===== src/rtl/audio_sample_scheduler.sv =====
// I2S output-path sequencer: divides clk into mclk/sck/lrck and, once per frame,
// selects or mixes two stereo sources into the words the serializer latches.
module audio_sample_scheduler #(
  parameter int unsigned SCK_BIT          = 3,
  parameter int unsigned LRCK_BIT         = 8,
  parameter int unsigned MCLK_BIT         = 1,
  parameter int unsigned FETCH_POINT      = 384,
  parameter bit          HOLD_ON_UNDERRUN = 1'b1
) (
  input  logic        clk,
  input  logic        rst,
  input  logic [1:0]  mode,
  input  logic        mute,
  input  logic        src0_valid,
  input  logic [15:0] src0_left,
  input  logic [15:0] src0_right,
  output logic        src0_ready,
  input  logic        src1_valid,
  input  logic [15:0] src1_left,
  input  logic [15:0] src1_right,
  output logic        src1_ready,
  output logic        audio_mclk,
  output logic        audio_sck,
  output logic        audio_lrck,
  output logic [15:0] audio_in_left,
  output logic [15:0] audio_in_right,
  output logic        frame_tick,
  output logic [15:0] underrun_cnt
);

  localparam int unsigned    DW        = LRCK_BIT + 1;
  localparam logic [DW-1:0]  FETCH_CNT = DW'(FETCH_POINT);
  localparam logic [DW-1:0]  TICK_PRE  = {{(DW-1){1'b1}}, 1'b0};
  localparam logic [DW-1:0]  DIV_ONE   = {{(DW-1){1'b0}}, 1'b1};

  typedef enum logic [1:0] {
    IDLE   = 2'd0,
    FETCH  = 2'd1,
    COMMIT = 2'd2
  } state_t;

  // Two's-complement add clamped to the 16-bit range.
  function automatic logic [15:0] sat_add16(input logic [15:0] a, input logic [15:0] b);
    logic [16:0] sum;
    sum = {a[15], a} + {b[15], b};
    if (sum[16] == sum[15]) begin
      sat_add16 = sum[15:0];
    end else if (sum[16]) begin
      sat_add16 = 16'h8000;
    end else begin
      sat_add16 = 16'h7FFF;
    end
  endfunction

  state_t        state_q, state_d;
  logic [DW-1:0] div_q, div_d;
  logic [15:0]   next_l_q, next_l_d, next_r_q, next_r_d;
  logic [15:0]   out_l_q, out_l_d, out_r_q, out_r_d;
  logic [15:0]   uc_q, uc_d;
  logic          tick_q, tick_d;
  logic          take0_s, take1_s;

  // Next-state logic: divider, frame FSM, source selection and commit.
  always_comb begin
    div_d    = div_q + DIV_ONE;
    state_d  = state_q;
    next_l_d = next_l_q;
    next_r_d = next_r_q;
    out_l_d  = out_l_q;
    out_r_d  = out_r_q;
    uc_d     = uc_q;
    tick_d   = (div_q == TICK_PRE);
    take0_s  = 1'b0;
    take1_s  = 1'b0;

    case (state_q)
      IDLE: begin
        // Enter FETCH on the edge where the divider reaches FETCH_CNT.
        if (div_d == FETCH_CNT) begin
          state_d = FETCH;
        end else begin
          state_d = IDLE;
        end
      end
      FETCH: begin
        case (mode)
          2'd0: take0_s = src0_valid;
          2'd1: take1_s = src1_valid;
          2'd2: begin
            take1_s = src1_valid;
            take0_s = src0_valid & ~src1_valid;
          end
          2'd3: begin
            take0_s = src0_valid;
            take1_s = src1_valid;
          end
          default: begin
            take0_s = 1'b0;
            take1_s = 1'b0;
          end
        endcase

        if (take0_s && take1_s) begin
          next_l_d = sat_add16(src0_left, src1_left);
          next_r_d = sat_add16(src0_right, src1_right);
        end else if (take0_s) begin
          next_l_d = src0_left;
          next_r_d = src0_right;
        end else if (take1_s) begin
          next_l_d = src1_left;
          next_r_d = src1_right;
        end else begin
          if (HOLD_ON_UNDERRUN) begin
            next_l_d = next_l_q;
            next_r_d = next_r_q;
          end else begin
            next_l_d = 16'h0000;
            next_r_d = 16'h0000;
          end
          if (uc_q != 16'hFFFF) begin
            uc_d = uc_q + 16'd1;
          end else begin
            uc_d = uc_q;
          end
        end
        state_d = COMMIT;
      end
      COMMIT: begin
        // Mute only gates the committed words; next_l/next_r keep real audio.
        if (mute) begin
          out_l_d = 16'h0000;
          out_r_d = 16'h0000;
        end else begin
          out_l_d = next_l_q;
          out_r_d = next_r_q;
        end
        state_d = IDLE;
      end
      default: begin
        state_d = IDLE;
      end
    endcase
  end

  // State and datapath registers.
  always_ff @(posedge clk or posedge rst) begin
    if (rst) begin
      state_q  <= IDLE;
      div_q    <= '0;
      next_l_q <= 16'h0000;
      next_r_q <= 16'h0000;
      out_l_q  <= 16'h0000;
      out_r_q  <= 16'h0000;
      uc_q     <= 16'h0000;
      tick_q   <= 1'b0;
    end else begin
      state_q  <= state_d;
      div_q    <= div_d;
      next_l_q <= next_l_d;
      next_r_q <= next_r_d;
      out_l_q  <= out_l_d;
      out_r_q  <= out_r_d;
      uc_q     <= uc_d;
      tick_q   <= tick_d;
    end
  end

  assign audio_mclk     = div_q[MCLK_BIT];
  assign audio_sck      = div_q[SCK_BIT];
  assign audio_lrck     = div_q[LRCK_BIT];
  assign audio_in_left  = out_l_q;
  assign audio_in_right = out_r_q;
  assign frame_tick     = tick_q;
  assign underrun_cnt   = uc_q;
  assign src0_ready     = take0_s;
  assign src1_ready     = take1_s;

endmodule


===== config.mk =====
export PLATFORM = ihp-sg13g2
export DESIGN_NAME = audio_sample_scheduler
export DESIGN_NICKNAME = d
export VERILOG_FILES = /design/src/rtl/audio_sample_scheduler.sv
export SDC_FILE = /design/constraint.sdc
export NUM_CORES = 1
export LEC_CHECK = 0
export ABC_CLOCK_PERIOD_IN_PS = 3100
export BUFFER_PORTS_ARGS = -buffer_cell sg13g2_buf_2
export CAP_MARGIN = 20
export CELL_PAD_IN_SITES_DETAIL_PLACEMENT = 1
export CELL_PAD_IN_SITES_GLOBAL_PLACEMENT = 2
export CORE_UTILIZATION = 37
export DETAILED_ROUTE_END_ITERATION = 8
export HOLD_SLACK_MARGIN = 0.12
export MAX_ROUTING_LAYER = Metal4
export PLACE_DENSITY_LB_ADDON = 0.2
export SLEW_MARGIN = 20
export SYNTH_ARGS = -nofsm -noshare
export SYNTH_HDL_FRONTEND = slang
export SYNTH_SLANG_ARGS = --single-unit

===== constraint.sdc =====
create_clock -name clk -period 3.1 [get_ports clk]
set_input_delay 0.62 -clock clk [delete_from_list [all_inputs] [get_ports clk]]
set_output_delay 0.62 -clock clk [all_outputs]
set_load 0.01 [all_outputs]

---- Word level (Yosys, flattened, before mapping) ----
Cells that the tools add are included.
word-level totals
  register bits ........................... 92
  bits of input ports ..................... 71
  output and inout port bits .............. 54
operators by class
  add/sub/neg operators ................... 4
  eq/ne operators ......................... 10
  multiplexer cells ....................... 20
  bitwise logic cells ..................... 5
  reductions and logical operators ........ 8
operator list
  cell                                                              number
  16-bit two-way mux                                                12
  16-bit by 16-bit adder with 17-bit output                         2
  9-bit == test (second input constant)                             2
  16-bit by 1-bit adder with 16-bit output (second input constant)  1
  16-bit inequality test (second input constant)                    1
  9-bit by 1-bit adder with 9-bit output (second input constant)    1
  2-bit == test (second input constant)                             3
  1-bit two-way mux                                                 6
  5-bit AND reduction                                               1
  2-bit by 1-bit == test with 1-bit output (second input constant)  2
  2-bit zero test                                                   2
  1-bit NOT                                                         4
  2-bit one-hot mux with 2 select lines                             1
  3-bit nonzero test                                                1
  3-bit OR reduction                                                1
  1-bit == test                                                     2
  1-bit one-hot mux with 2 select lines                             1
  2-bit AND reduction                                               1
  2-bit OR reduction                                                1
  1-bit AND                                                         1
  1-bit logical AND                                                 1

---- Longest topological paths before layout ----
Gate-level depths: netlist (run 1).
  depth after elaboration ................. 7
  mapped depth ............................ 14

---- Worst setup path before layout (run 1) ----
No wires, ideal clock.
  kind .................................... in2reg
  from .................................... input src1_left[3]
  to ...................................... register next_l_q[14]
  library setup time ...................... 0.126 ns
  arrival time ............................ 2.089 ns
  data required time ...................... 2.974 ns
  setup slack ............................. 0.885 ns
  cell stages on the path ................. 12
  path buffers ............................ 2
  cells stage by stage .................... buf_16 a21o_1 a221oi_1 nand3b_1 nand4_1 a21o_1 buf_2 and2_1 a21oi_1 mux2_1 nor4_1 a21oi_1
on the way
  word-level cells in the longest chain between the ends .. 4
  elaborated cells between the ends (all ways) .. 5
ends and longest elaborated chain
  item                                                 line    RTL
  start, declared                                      19      input logic [15:0] src1_left,
  16-bit by 16-bit adder with 17-bit output *          45      sum = {a[15], a} + {b[15], b};
  16-bit two-way mux or 1-bit == test (tied branches)  48, 46
  16-bit two-way mux *                                 46      if (sum[16] == sum[15]) begin
  16-bit two-way mux *                                 103     if (take0_s && take1_s) begin
  end signal, assigned                                 159     next_l_q <= next_l_d;
  end, declared                                        57      logic [15:0] next_l_q, next_l_d, next_r_q, next_r_d;
Every way passes the cells marked *; elsewhere a longest branch is shown, timed or not.
A chain may end at the register's enable or synchronous reset.

---- Worst setup path after layout (run 1) ----
  from .................................... input src1_right[0]
  to ...................................... register next_r_q[11]
on the way
  word-level cells in the longest chain between the ends .. 4
  elaborated cells between the ends (all ways) .. 5
ends and longest elaborated chain
  item                                                 line    RTL
  start, declared                                      20      input logic [15:0] src1_right,
  16-bit by 16-bit adder with 17-bit output *          45
  16-bit two-way mux or 1-bit == test (tied branches)  48, 46
  16-bit two-way mux *                                 46
  16-bit two-way mux *                                 103
  end signal, assigned                                 160     next_r_q <= next_r_d;
  end, declared                                        57
Marks and branches as above.

==> results of run 1 <==
layout make-up:
class / instances / area (µm²)
timing repair buffer: 190 / 1600
clock inverter: 4 / 21.8
sequential: 92 / 4510
inverter: 49 / 267
fill: 2213 / 17600
clock buffer: 17 / 749
multi-input combinational: 599 / 6170
registers in the layout (all words and copies together) (netlist names):
name,count
frame_tick,1
audio_in_right,16
state_q,2
next_r_q,16
next_l_q,16
div_q,9
audio_in_left,16
underrun_cnt,16
kinds of logic (layout without fill, tap and decap cells):
kind of cell           Yosys count  count (layout)  share of synthesized area, %
AND/OR/NAND/NOR                318             318                          23.8
flip-flops                      92              92                          38.2
multiplexers                    15              15                          2.37
AO/OA/AOI/OAI                  210             210                          19.3
XOR/XNOR                        56              56                          6.89
buffers and inverters          129             260                          9.52
metrics by stage:
step	area, µm²	utilization, %
3_3_place_gp	12500	40.5
2_1_floorplan	11800	-
5_1_grt	13300	43.0
6_report	13300	43.0
4_1_cts	13300	43.0
3_5_place_dp	12500	40.5
layer usage:
metal | up-vias | wire length, µm | share of wire (%) | track usage [%]
Metal1 | 3167 | - | - | -
Metal2 | 2853 | 13700 | 49 | 18.8
Metal3 | 77 | 14000 | 50 | 14.9
Metal4 | 0 | 370 | 1.3 | 0
Metal5 | - | 0 | 0 | -
final timing paths:
kind / from / end / slack (ns)
worst max-delay path: src1_right[0] / next_r_q[11] / 0.77
max in group asynchronous: rst / underrun_cnt[9] / 1.68
worst max register to register: state_q[1] / underrun_cnt[12] / 1.32
min in group asynchronous: rst / div_q[3] / 0.69
worst min register to register: audio_in_right[15] / audio_in_right[15] / 0.29
worst min-delay path: audio_in_right[15] / audio_in_right[15] / 0.29
worst max-delay path: cells and delay by family:
family,cells,cell delay [ns]
compound gates,7,1.00
buf+inv,2,0.32
simple gates,3,0.56
report_power, final:
part / internal, µW / total [µW] / switching (µW)
registers: 1620 / 1640 / 15.3
clock network: 776 / 1130 / 358
logic: 168 / 415 / 247
cell usage in the layout (no fill, tap or decap), types with 13 or more instances in the layout:
master    count
buf_16       16
a21oi_1      41
o21ai_1      67
dfrbpq_1     92
buf_2       124
nand2b_1     22
nand2_1      81
a21o_1       37
a22oi_1      33
inv_1        53
xnor2_1      39
xor2_1       17
a221oi_1     29
nor2_1       56
nor3_1       47
buf_1        66
and2_1       16
nand3_1      31
or2_1        13
==> insert_results.sql, run 1 <==
INSERT INTO impl_metrics (metric_group, metric, value, unit) VALUES
('logic_synthesis', 'post_synth.cell_area_avg', '14.4', 'µm²'),
('global_routing', 'groute.usage.overall', '11.5', '%'),
('cells_and_area', 'nNetsFinal', '1020', ''),
('min_path', 'min_path_type', 'flop to flop', ''),
('setup_path', 'r2r_cells', '9', ''),
('sta', 'fanout_violations', '1', ''),
('cells_and_area', 'final_cell_count_no_fill', '951', ''),
('setup_path', 'timing.critical_path.to_type', 'flop', ''),
('place', 'place.detailed.hpwl', '23.2', 'mm'),
('sta', 'worstMarginPinSlew', '0.379', 'ns'),
('sta', 'min_period', '2.33', 'ns'),
('logic_synthesis', 'yosysMostFrequentCell', 'dfrbpq_1', ''),
('setup_path', 'worstPathCellList', 'buf_2 > a21o_1 > a21oi_1 > a221oi_1 > or4_1 > a22oi_1 > nor3_2 > nor2_1 > buf_1 > o21ai_1 > a221oi_1 > o21ai_1', ''),
('setup_path', 'critPathLaunchType', 'input port', ''),
('place', 'placement.setup.worst_slack', '0.425', 'ns'),
('sta', 'totalNegativeSetupSlack', '0', 'ns'),
('detailed_routing', 'detailedRoute.firstPassIterationCount', '4', ''),
('global_routing', 'grt.overflow.total', '0', ''),
('setup_path', 'critical_path.slowest_cell', 'or4_1', ''),
('sta', 'finalSetupViolCount', '0', ''),
('setup_path', 'slowest_delay', '0.28', 'ns'),
('logic_synthesis', 'yosys_register_bits', '92', ''),
('global_routing', 'first_global_vias', '6721', ''),
('logic_synthesis', 'synthesis.yosys.warnings', '1', ''),
('clocking', 'clkSinkCount', '92', ''),
('clocking', 'cts.hold.buffers_added', '0', ''),
('sta', 'final-hold-violation-count', '0', ''),
('floorplan', 'number_of_standard_cell_rows_in_the_floorplan', '46', ''),
('global_routing', 'grt_start_max_net_pins', '17', ''),
('run_status', 'violations_in_the_final_reports', 'fanout limit', ''),
('sta', 'postLayoutSetupSlackWorst', '0.771', 'ns'),
('place', 'place_inst', '930', ''),
('run_status', 'outcome', 'finished, violations left', ''),
('logic_synthesis', 'post_synth_most_frequent_cells', 'dfrbpq_1 (92), nand2_1 (81), o21ai_1 (67)', ''),
('logic_synthesis', 'post-synth-top-area-cell', 'dfrbpq_1', ''),
('clocking', 'clock_tree_from_tritoncts', 'built', ''),
('sta', 'finalCritPeriodShare', '75.1', '%'),
('logic_synthesis', 'yosys.cell_types.count', '37', ''),
('detailed_routing', 'wirelength', '28.1', 'mm'),
('detailed_routing', 'drt-initial-drc-count', '291', ''),
('floorplan', 'i_o_pins', '125', ''),
('place', 'port-buffer-count', '124', ''),
('logic_synthesis', 'synth.cell_area', '0.0118', 'mm²'),
('power', 'cellLeakagePower', '1.09', 'µW'),
('clocking', 'post-cts-setup-buffer-count', '0', ''),
('setup_path', 'criticalPathCategory', 'input port to flop', ''),
('cells_and_area', 'post_route_cells_drive_above_1_share', '16.3', '%'),
('sta', 'rsz0062_at_grt', 'false', ''),
('clocking', 'clk_pin_slew', '0.03', 'ns'),
('sta', 'timing.slew.headroom', '84.9', '%'),
('clocking', 'htree_num_levels', '4', ''),
('floorplan', 'start_util', '38.1', '%'),
('setup_path', 'cp_max_fo', '8', ''),
('floorplan', 'floorplan.die.height', '214', 'µm'),
('floorplan', 'die_area', '0.0456', 'mm²'),
('detailed_routing', 'via_per_inst', '6.41', ''),
('power', 'power-per-cell-area', '239', 'mW/mm²'),
('detailed_routing', 'remaining_drc_errors', '0', ''),
('sta', 'clock-skew-final', '0.00522', 'ns'),
('power', 'finalPower', '3190', 'µW'),
('clocking', 'ctsRootBufferMaster', 'buf_8', ''),
('sta', 'fmax', '429', 'MHz'),
('logic_synthesis', 'mappedNetlistNets', '891', ''),
('clocking', 'numCtsBuffers', '17', ''),
('sta', 'final-max-slew-violation-count', '0', ''),
('cells_and_area', 'flow.area_growth_from_synthesis', '12.9', '%'),
('global_routing', 'grt_pass1_wl', '44.8', 'mm'),
('logic_synthesis', 'synth_flop_cell', 'dfrbpq_1', ''),
('logic_synthesis', 'netlist_instances', '820', ''),
('setup_path', 'required', '3.27', 'ns'),
('setup_path', 'worst_ep_arrival_time', '2.50', 'ns');
(Power assumes the default switching activity.)
==> inputs of run 2 (changes only) <==
--- a/config.mk
+++ b/config.mk
@@ -5,7 +5,7 @@
 export SDC_FILE = /design/constraint.sdc
 export NUM_CORES = 1
 export LEC_CHECK = 0
-export ABC_CLOCK_PERIOD_IN_PS = 3100
+export ABC_CLOCK_PERIOD_IN_PS = 2200
 export BUFFER_PORTS_ARGS = -buffer_cell sg13g2_buf_2
 export CAP_MARGIN = 20
 export CELL_PAD_IN_SITES_DETAIL_PLACEMENT = 1
==> constraint.sdc (replaced) <==
create_clock -name clk -period 2.2 [get_ports clk]
set_input_delay 0.44 -clock clk [delete_from_list [all_inputs] [get_ports clk]]
set_output_delay 0.44 -clock clk [all_outputs]
set_load 0.01 [all_outputs]
==> insert_results.sql, run 2 (same netlist as run 1, synthesis figures left out) <==
INSERT INTO impl_metrics (metric_group, metric, value, unit) VALUES
('clocking', 'post-cts-setup-buffer-count', '0', ''),
('place', 'place.detailed.hpwl', '24.3', 'mm'),
('global_routing', 'groute.usage.overall', '11.8', '%'),
('setup_path', 'critPathBufInv', '1', ''),
('floorplan', 'tap-cell-count', '0', ''),
('cells_and_area', 'layout.area.seq', '0.00451', 'mm²'),
('detailed_routing', 'vias', '6292', ''),
('setup_path', 'rrSetupSlack', '0.68', 'ns'),
('setup_path', 'critical_path.slowest_cell', 'nor4_2', ''),
('power', 'power-per-cell-area', '329', 'mW/mm²'),
('floorplan', 'number_of_standard_cell_rows_in_the_floorplan', '46', ''),
('place', 'globalplace.congestion', '0.673', ''),
('global_routing', 'first_global_vias', '6792', ''),
('setup_path', 'required', '2.35', 'ns'),
('power', 'vdd_ir_drop_max', '3920', 'µV'),
('sta', 'fmax', '503', 'MHz'),
('floorplan', 'placeableCoreArea', '0.0310', 'mm²'),
('clocking', 'cts.hold.buffers_added', '0', ''),
('sta', 'rsz0062_at_grt', 'false', ''),
('clocking', 'htree_num_levels', '4', ''),
('floorplan', 'die_area', '0.0456', 'mm²'),
('cells_and_area', 'nNetsFinal', '1067', ''),
('detailed_routing', 'antenna_left', '0', ''),
('detailed_routing', 'detailroute.wirelength.metal4', '411', 'µm'),
('sta', 'finalSetupViolCount', '0', ''),
('place', 'port-buffer-count', '124', ''),
('floorplan', 'start_util', '38.1', '%'),
('detailed_routing', 'avgRoutedWirePerCell', '29.3', 'µm'),
('sta', 'final-max-slew-violation-count', '0', ''),
('setup_path', 'worstPathCellList', 'buf_2 > a21o_1 > a21oi_1 > a221oi_1 > nor3_1 > a221oi_1 > nor4_2 > a21oi_1 > or4_1 > and4_1 > a221oi_1', ''),
('clocking', 'clk_pin_slew', '0.03', 'ns'),
('cells_and_area', 'final_cell_count_no_fill', '998', ''),
('setup_path', 'critPathLaunchType', 'input port', ''),
('clocking', 'numCtsBuffers', '17', ''),
('clocking', 'clkSinkCount', '92', ''),
('cells_and_area', 'flow.area_growth_from_synthesis', '16.3', '%'),
('clocking', 'insertion_delay', '0.30', 'ns'),
('clocking', 'clock_tree_from_tritoncts', 'built', ''),
('min_path', 'min_path_type', 'flop to flop', ''),
('cells_and_area', 'num_antenna_cells', '0', ''),
('clocking', 'ctsRootBufferMaster', 'buf_8', ''),
('global_routing', 'grt_pass1_wl', '45.3', 'mm'),
('detailed_routing', 'wl_metal2', '14.6', 'mm'),
('detailed_routing', 'metal3_wirelength', '14.2', 'mm'),
('cells_and_area', 'mostFrequentLayoutCell', 'buf_2', ''),
('detailed_routing', 'remaining_drc_errors', '0', ''),
('power', 'finalPower', '4520', 'µW'),
('setup_path', 'cell_repeated_most_along_the_worst_path', 'a221oi_1', ''),
('sta', 'worstMarginPinSlew', '0.315', 'ns'),
('cells_and_area', 'multi_input_area', '0.00617', 'mm²'),
('setup_path', 'timing.critical_path.to_type', 'flop', ''),
('sta', 'finalHoldWorstSlack', '0.286', 'ns'),
('setup_path', 'slowest_delay', '0.28', 'ns'),
('setup_path', 'cp_max_fo', '5', ''),
('clocking', 'post_cts_resized', '0', ''),
('detailed_routing', 'detailedRoute.firstPassIterationCount', '4', ''),
('sta', 'min_period', '1.99', 'ns'),
('detailed_routing', 'drt-initial-drc-count', '277', ''),
('cells_and_area', 'post_route_cells_drive_above_1_share', '17.2', '%'),
('sta', 'fanout_violations', '1', ''),
('setup_path', 'criticalPathCategory', 'input port to flop', ''),
('run_status', 'outcome', 'finished, violations left', ''),
('power', 'cellLeakagePower', '1.06', 'µW'),
('setup_path', 'critical_path.top_delay_family', 'compound AO/OA/AOI/OAI gates', ''),
('sta', 'final-hold-violation-count', '0', ''),
('flow_run', 'maxCapViolCount', '0', ''),
('detailed_routing', 'via_per_inst', '6.30', ''),
('cells_and_area', 'final.fill_count', '2237', ''),
('detailed_routing', 'wirelength', '29.2', 'mm'),
('floorplan', 'floorplan.die.height', '214', 'µm'),
('clocking', 'cts.path.max_buffers', '2', ''),
('sta', 'finalCritPeriodShare', '90.3', '%'),
('cells_and_area', 'layout_common_cells', 'buf_2 (135), buf_1 (97), dfrbpq_1 (92), nand2_1 (81), o21ai_1 (67)', ''),
('floorplan', 'floorplan.die.width', '214', 'µm'),
('place', 'place_inst', '977', ''),
('global_routing', 'grt.overflow.total', '0', ''),
('floorplan', 'i_o_pins', '125', ''),
('global_routing', 'grt_start_max_net_pins', '17', ''),
('setup_path', 'worst_ep_arrival_time', '2.14', 'ns'),
('cells_and_area', 'finalInstanceArea', '0.0137', 'mm²'),
('sta', 'timing.slew.headroom', '87.4', '%'),
('place', 'postPlaceCellArea', '0.0130', 'mm²'),
('global_routing', 'grt_antenna_before_repair', '0', ''),
('run_status', 'violations_in_the_final_reports', 'fanout limit', ''),
('sta', 'clock-skew-final', '0.00310', 'ns');
==> run 2: layout make-up <==
cell class              instances  share of cell area, %
multi-input cells             599                   44.9
flip-flops and latches         92                   32.8
repair buffers                237                   14.6
clock buffers                  17                   5.46
inverters                      49                   1.96
clock inverters                 4                  0.159
==> run 2: worst min-delay path: cells and delay by family, from the launching register on <==
kind	cells	cell delay, ns
AND/OR/NAND/NOR	1	0.04
AO/OA/AOI/OAI	1	0.04
flip-flops	1	0.18
==> run 2: per-layer routing <==
| metal | track usage [%] | part of all wire (%) |
|---|---|---|
| Metal2 | 19.8 | 50 |
| Metal3 | 14.7 | 49 |
| Metal4 | 0 | 1.4 |
| Metal5 | - | 0 |
==> run 2: final timing paths <==
kind / startpoint / end / cells after the start
min reg2reg: audio_in_right[12] / audio_in_right[12] / 2
max in group asynchronous: rst / next_r_q[14] / 5
min: audio_in_right[12] / audio_in_right[12] / 2
max: src1_right[0] / next_r_q[14] / 11
min in group asynchronous: rst / underrun_cnt[14] / 2
max reg2reg: underrun_cnt[2] / underrun_cnt[12] / 10
==> run 2: power by group <==
part | internal [µW] | total, µW | switching, µW
clock network | 1090 | 1590 | 499
registers | 2290 | 2310 | 20.7
logic | 258 | 618 | 360
total | 3640 | 4520 | 880
==> run 2: per-stage QoR <==
stage / util [%] / TNS (ns) / setup slack [ns]
after floorplan: - / 0 / 0.165
after CTS: 44.3 / 0 / 0.242
after detailed placement: 41.8 / -0.832 / -0.0633
after global placement: 41.8 / -0.0643 / -0.0378
after global routing: 44.3 / 0 / 0.0828
final: 44.3 / 0 / 0.212
==> inputs of run 3 (changes only) <==
--- a/config.mk
+++ b/config.mk
@@ -8,9 +8,7 @@
 export ABC_CLOCK_PERIOD_IN_PS = 2200
 export BUFFER_PORTS_ARGS = -buffer_cell sg13g2_buf_2
 export CAP_MARGIN = 20
-export CELL_PAD_IN_SITES_DETAIL_PLACEMENT = 1
-export CELL_PAD_IN_SITES_GLOBAL_PLACEMENT = 2
-export CORE_UTILIZATION = 37
+export CORE_UTILIZATION = 45
 export DETAILED_ROUTE_END_ITERATION = 8
 export HOLD_SLACK_MARGIN = 0.12
 export MAX_ROUTING_LAYER = Metal4
==> insert_results.sql, run 3 (same netlist as run 1, synthesis figures left out) <==
INSERT INTO impl_metrics (metric_group, metric, value, unit) VALUES
('run_status', 'outcome', 'finished, violations left', ''),
('run_status', 'violations_in_the_final_reports', 'fanout limit', ''),
('detailed_routing', 'metal3_wirelength', '12.0', 'mm'),
('place', 'place.detailed.hpwl', '19.7', 'mm'),
('global_routing', 'grt_pass1_wl', '37.6', 'mm'),
('global_routing', 'grt_start_max_net_pins', '17', ''),
('setup_path', 'timing.critical_path.to_type', 'flop', ''),
('cells_and_area', 'final.fill_count', '1500', ''),
('cells_and_area', 'final_cell_count_no_fill', '984', ''),
('sta', 'fmax', '518', 'MHz'),
('detailed_routing', 'remaining_drc_errors', '0', ''),
('cells_and_area', 'flow.area_growth_from_synthesis', '15.1', '%'),
('cells_and_area', 'layout_common_cells', 'buf_2 (130), dfrbpq_1 (92), buf_1 (92), nand2_1 (81), o21ai_1 (67)', ''),
('min_path', 'min_path_type', 'flop to flop', ''),
('power', 'vdd_ir_drop_max', '5910', 'µV'),
('cells_and_area', 'post_route_cells_drive_above_1_share', '16.6', '%'),
('global_routing', 'first_global_vias', '6130', ''),
('place', 'port-buffer-count', '124', ''),
('sta', 'rsz0062_at_grt', 'false', ''),
('detailed_routing', 'via_per_inst', '6.00', ''),
('clocking', 'clkSinkCount', '92', ''),
('sta', 'min_period', '1.93', 'ns'),
('power', 'netSwitchingFraction', '18.7', '%'),
('clocking', 'clock_tree_from_tritoncts', 'built', ''),
('detailed_routing', 'detailedRoute.firstPassIterationCount', '4', ''),
('floorplan', 'number_of_standard_cell_rows_in_the_floorplan', '42', ''),
('power', 'p_int', '3630', 'µW'),
('detailed_routing', 'vias', '5900', ''),
('floorplan', 'floorplan.die.width', '197', 'µm'),
('floorplan', 'tap-cell-count', '0', ''),
('sta', 'worstMarginPinSlew', '0.325', 'ns'),
('detailed_routing', 'wl_metal2', '11.7', 'mm'),
('clocking', 'clk_pin_slew', '0.03', 'ns'),
('sta', 'totalNegativeSetupSlack', '0', 'ns'),
('clocking', 'cts.path.max_buffers', '2', ''),
('floorplan', 'i_o_pins', '125', ''),
('min_path', 'min_delay_path_depth', '2', ''),
('detailed_routing', 'detailroute.wirelength.metal4', '217', 'µm'),
('place', 'globalplace.congestion', '0.632', ''),
('clocking', 'numCtsBuffers', '17', ''),
('clocking', 'htree_num_levels', '4', ''),
('detailed_routing', 'avgRoutedWirePerCell', '24.3', 'µm'),
('clocking', 'insertion_delay', '0.29', 'ns'),
('setup_path', 'rrSetupSlack', '0.65', 'ns'),
('setup_path', 'cp_max_fo', '5', ''),
('floorplan', 'floorplan.die.height', '197', 'µm'),
('flow_run', 'maxCapViolCount', '0', ''),
('power', 'p_seq_share', '51.7', '%'),
('power', 'part_of_the_power_in_combinational_logic', '13.0', '%'),
('setup_path', 'r2r_cells', '9', ''),
('min_path', 'min_to', 'next_r_q[9]', ''),
('sta', 'finalCritPeriodShare', '87.8', '%'),
('setup_path', 'worst_ep_arrival_time', '2.10', 'ns'),
('power', 'part_of_the_power_in_the_clock_network', '35.3', '%'),
('power', 'net-switching-power', '834', 'µW'),
('floorplan', 'die_area', '0.0388', 'mm²'),
('detailed_routing', 'top_layer', 'Metal4', ''),
('floorplan', 'start_util', '46.1', '%'),
('global_routing', 'groute.usage.overall', '11.3', '%'),
('floorplan', 'placeableCoreArea', '0.0256', 'mm²'),
('setup_path', 'criticalPathCategory', 'input port to flop', ''),
('min_path', 'worst_hold_startpoint', 'next_r_q[9]', ''),
('sta', 'final-max-slew-violation-count', '0', ''),
('global_routing', 'grt.overflow.total', '0', ''),
('sta', 'final-hold-violation-count', '0', ''),
('clocking', 'post-cts-setup-buffer-count', '0', ''),
('cells_and_area', 'mostFrequentLayoutCell', 'buf_2', ''),
('cells_and_area', 'num_antenna_cells', '0', ''),
('power', 'cellLeakagePower', '0.822', 'µW'),
('sta', 'clock-skew-final', '0.00319', 'ns'),
('setup_path', 'worstReg2RegStart', 'state_q[1]', ''),
('global_routing', 'grt_antenna_before_repair', '0', ''),
('cells_and_area', 'nNetsFinal', '1053', ''),
('sta', 'fanout_violations', '1', ''),
('setup_path', 'critPathLaunchType', 'input port', ''),
('clocking', 'cts.hold.buffers_added', '0', ''),
('detailed_routing', 'drt-initial-drc-count', '271', ''),
('place', 'place_inst', '963', ''),
('clocking', 'post_cts_resized', '0', ''),
('setup_path', 'timing.rr.end', 'underrun_cnt[12]', ''),
('detailed_routing', 'antenna_left', '0', ''),
('detailed_routing', 'wirelength', '23.9', 'mm'),
('sta', 'timing.slew.headroom', '87.0', '%'),
('setup_path', 'required', '2.37', 'ns'),
('power', 'power-per-cell-area', '329', 'mW/mm²'),
('clocking', 'ctsRootBufferMaster', 'buf_8', ''),
('sta', 'finalSetupViolCount', '0', '');
[run 3: cell count changes in the layout (fill, tap and decap cells not counted)]
cell,delta
buf_4,-3
buf_8,-1
buf_2,-5
buf_1,-5
[run 3: cell type report]
class / count / area, µm² / area share [%]
sequential: 92 / 4510 / 33.2
timing repair buffer: 223 / 1860 / 13.7
multi-input combinational: 599 / 6170 / 45.4
clock inverter: 4 / 21.8 / 0.160
clock buffer: 17 / 749 / 5.52
inverter: 49 / 269 / 1.98
[run 3: power by group through the flow]
| stage | combinational [µW] | clock (µW) | sequential (µW) |
|---|---|---|---|
| finish | 582 | 1580 | 2310 |
| global route | 648 | 1660 | 2310 |
| CTS | 582 | 1610 | 2310 |
| detailed placement | 580 | 0 | 2330 |
| global placement | 579 | 0 | 2320 |
| floorplan | 417 | 0 | 2320 |
[run 3: worst max-delay path by stage]
stage	cells past startpoint	end	slack, ns	from
floorplan	12	next_l_q[14]	0.17	src1_left[3]
global placement	12	next_l_q[5]	0.06	src1_left[0]
detailed placement	13	next_r_q[8]	-0.01	src1_right[0]
CTS	13	next_r_q[8]	0.30	src1_right[0]
global route	12	next_l_q[9]	0.10	src1_left[0]
finish	13	next_r_q[8]	0.27	src1_right[0]
[run 3: through the flow]
stage	instance area, µm²	total power (µW)	utilization (%)	hold WS [ns]	setup WS (ns)
CTS	13600	4500	53.0	0.283	0.296
finish	13600	4460	53.0	0.279	0.269
detailed placement	12800	2910	50.0	0.275	-0.0126
global route	13600	4620	53.0	0.292	0.103
global placement	12800	2900	50.0	0.271	0.0564
floorplan	11800	2740	-	0.263	0.165
[run 3: critical path: stages]
cell      delay, ns
buf_2          0.07
a21o_1         0.12
a21oi_1        0.10
a221oi_1       0.13
buf_2          0.12
or4_1          0.23
a22oi_1        0.13
nor3_2         0.07
nor2_1         0.16
buf_1          0.17
o21ai_1        0.09
a221oi_1       0.18
o21ai_1        0.09
[run 3: routing by layer]
layer / global-route usage (%) / up-vias
Metal3: 15.0 / 58
Metal2: 18.0 / 2598
Metal1: - / 3244
Metal5: - / -
Metal4: 0 / 0
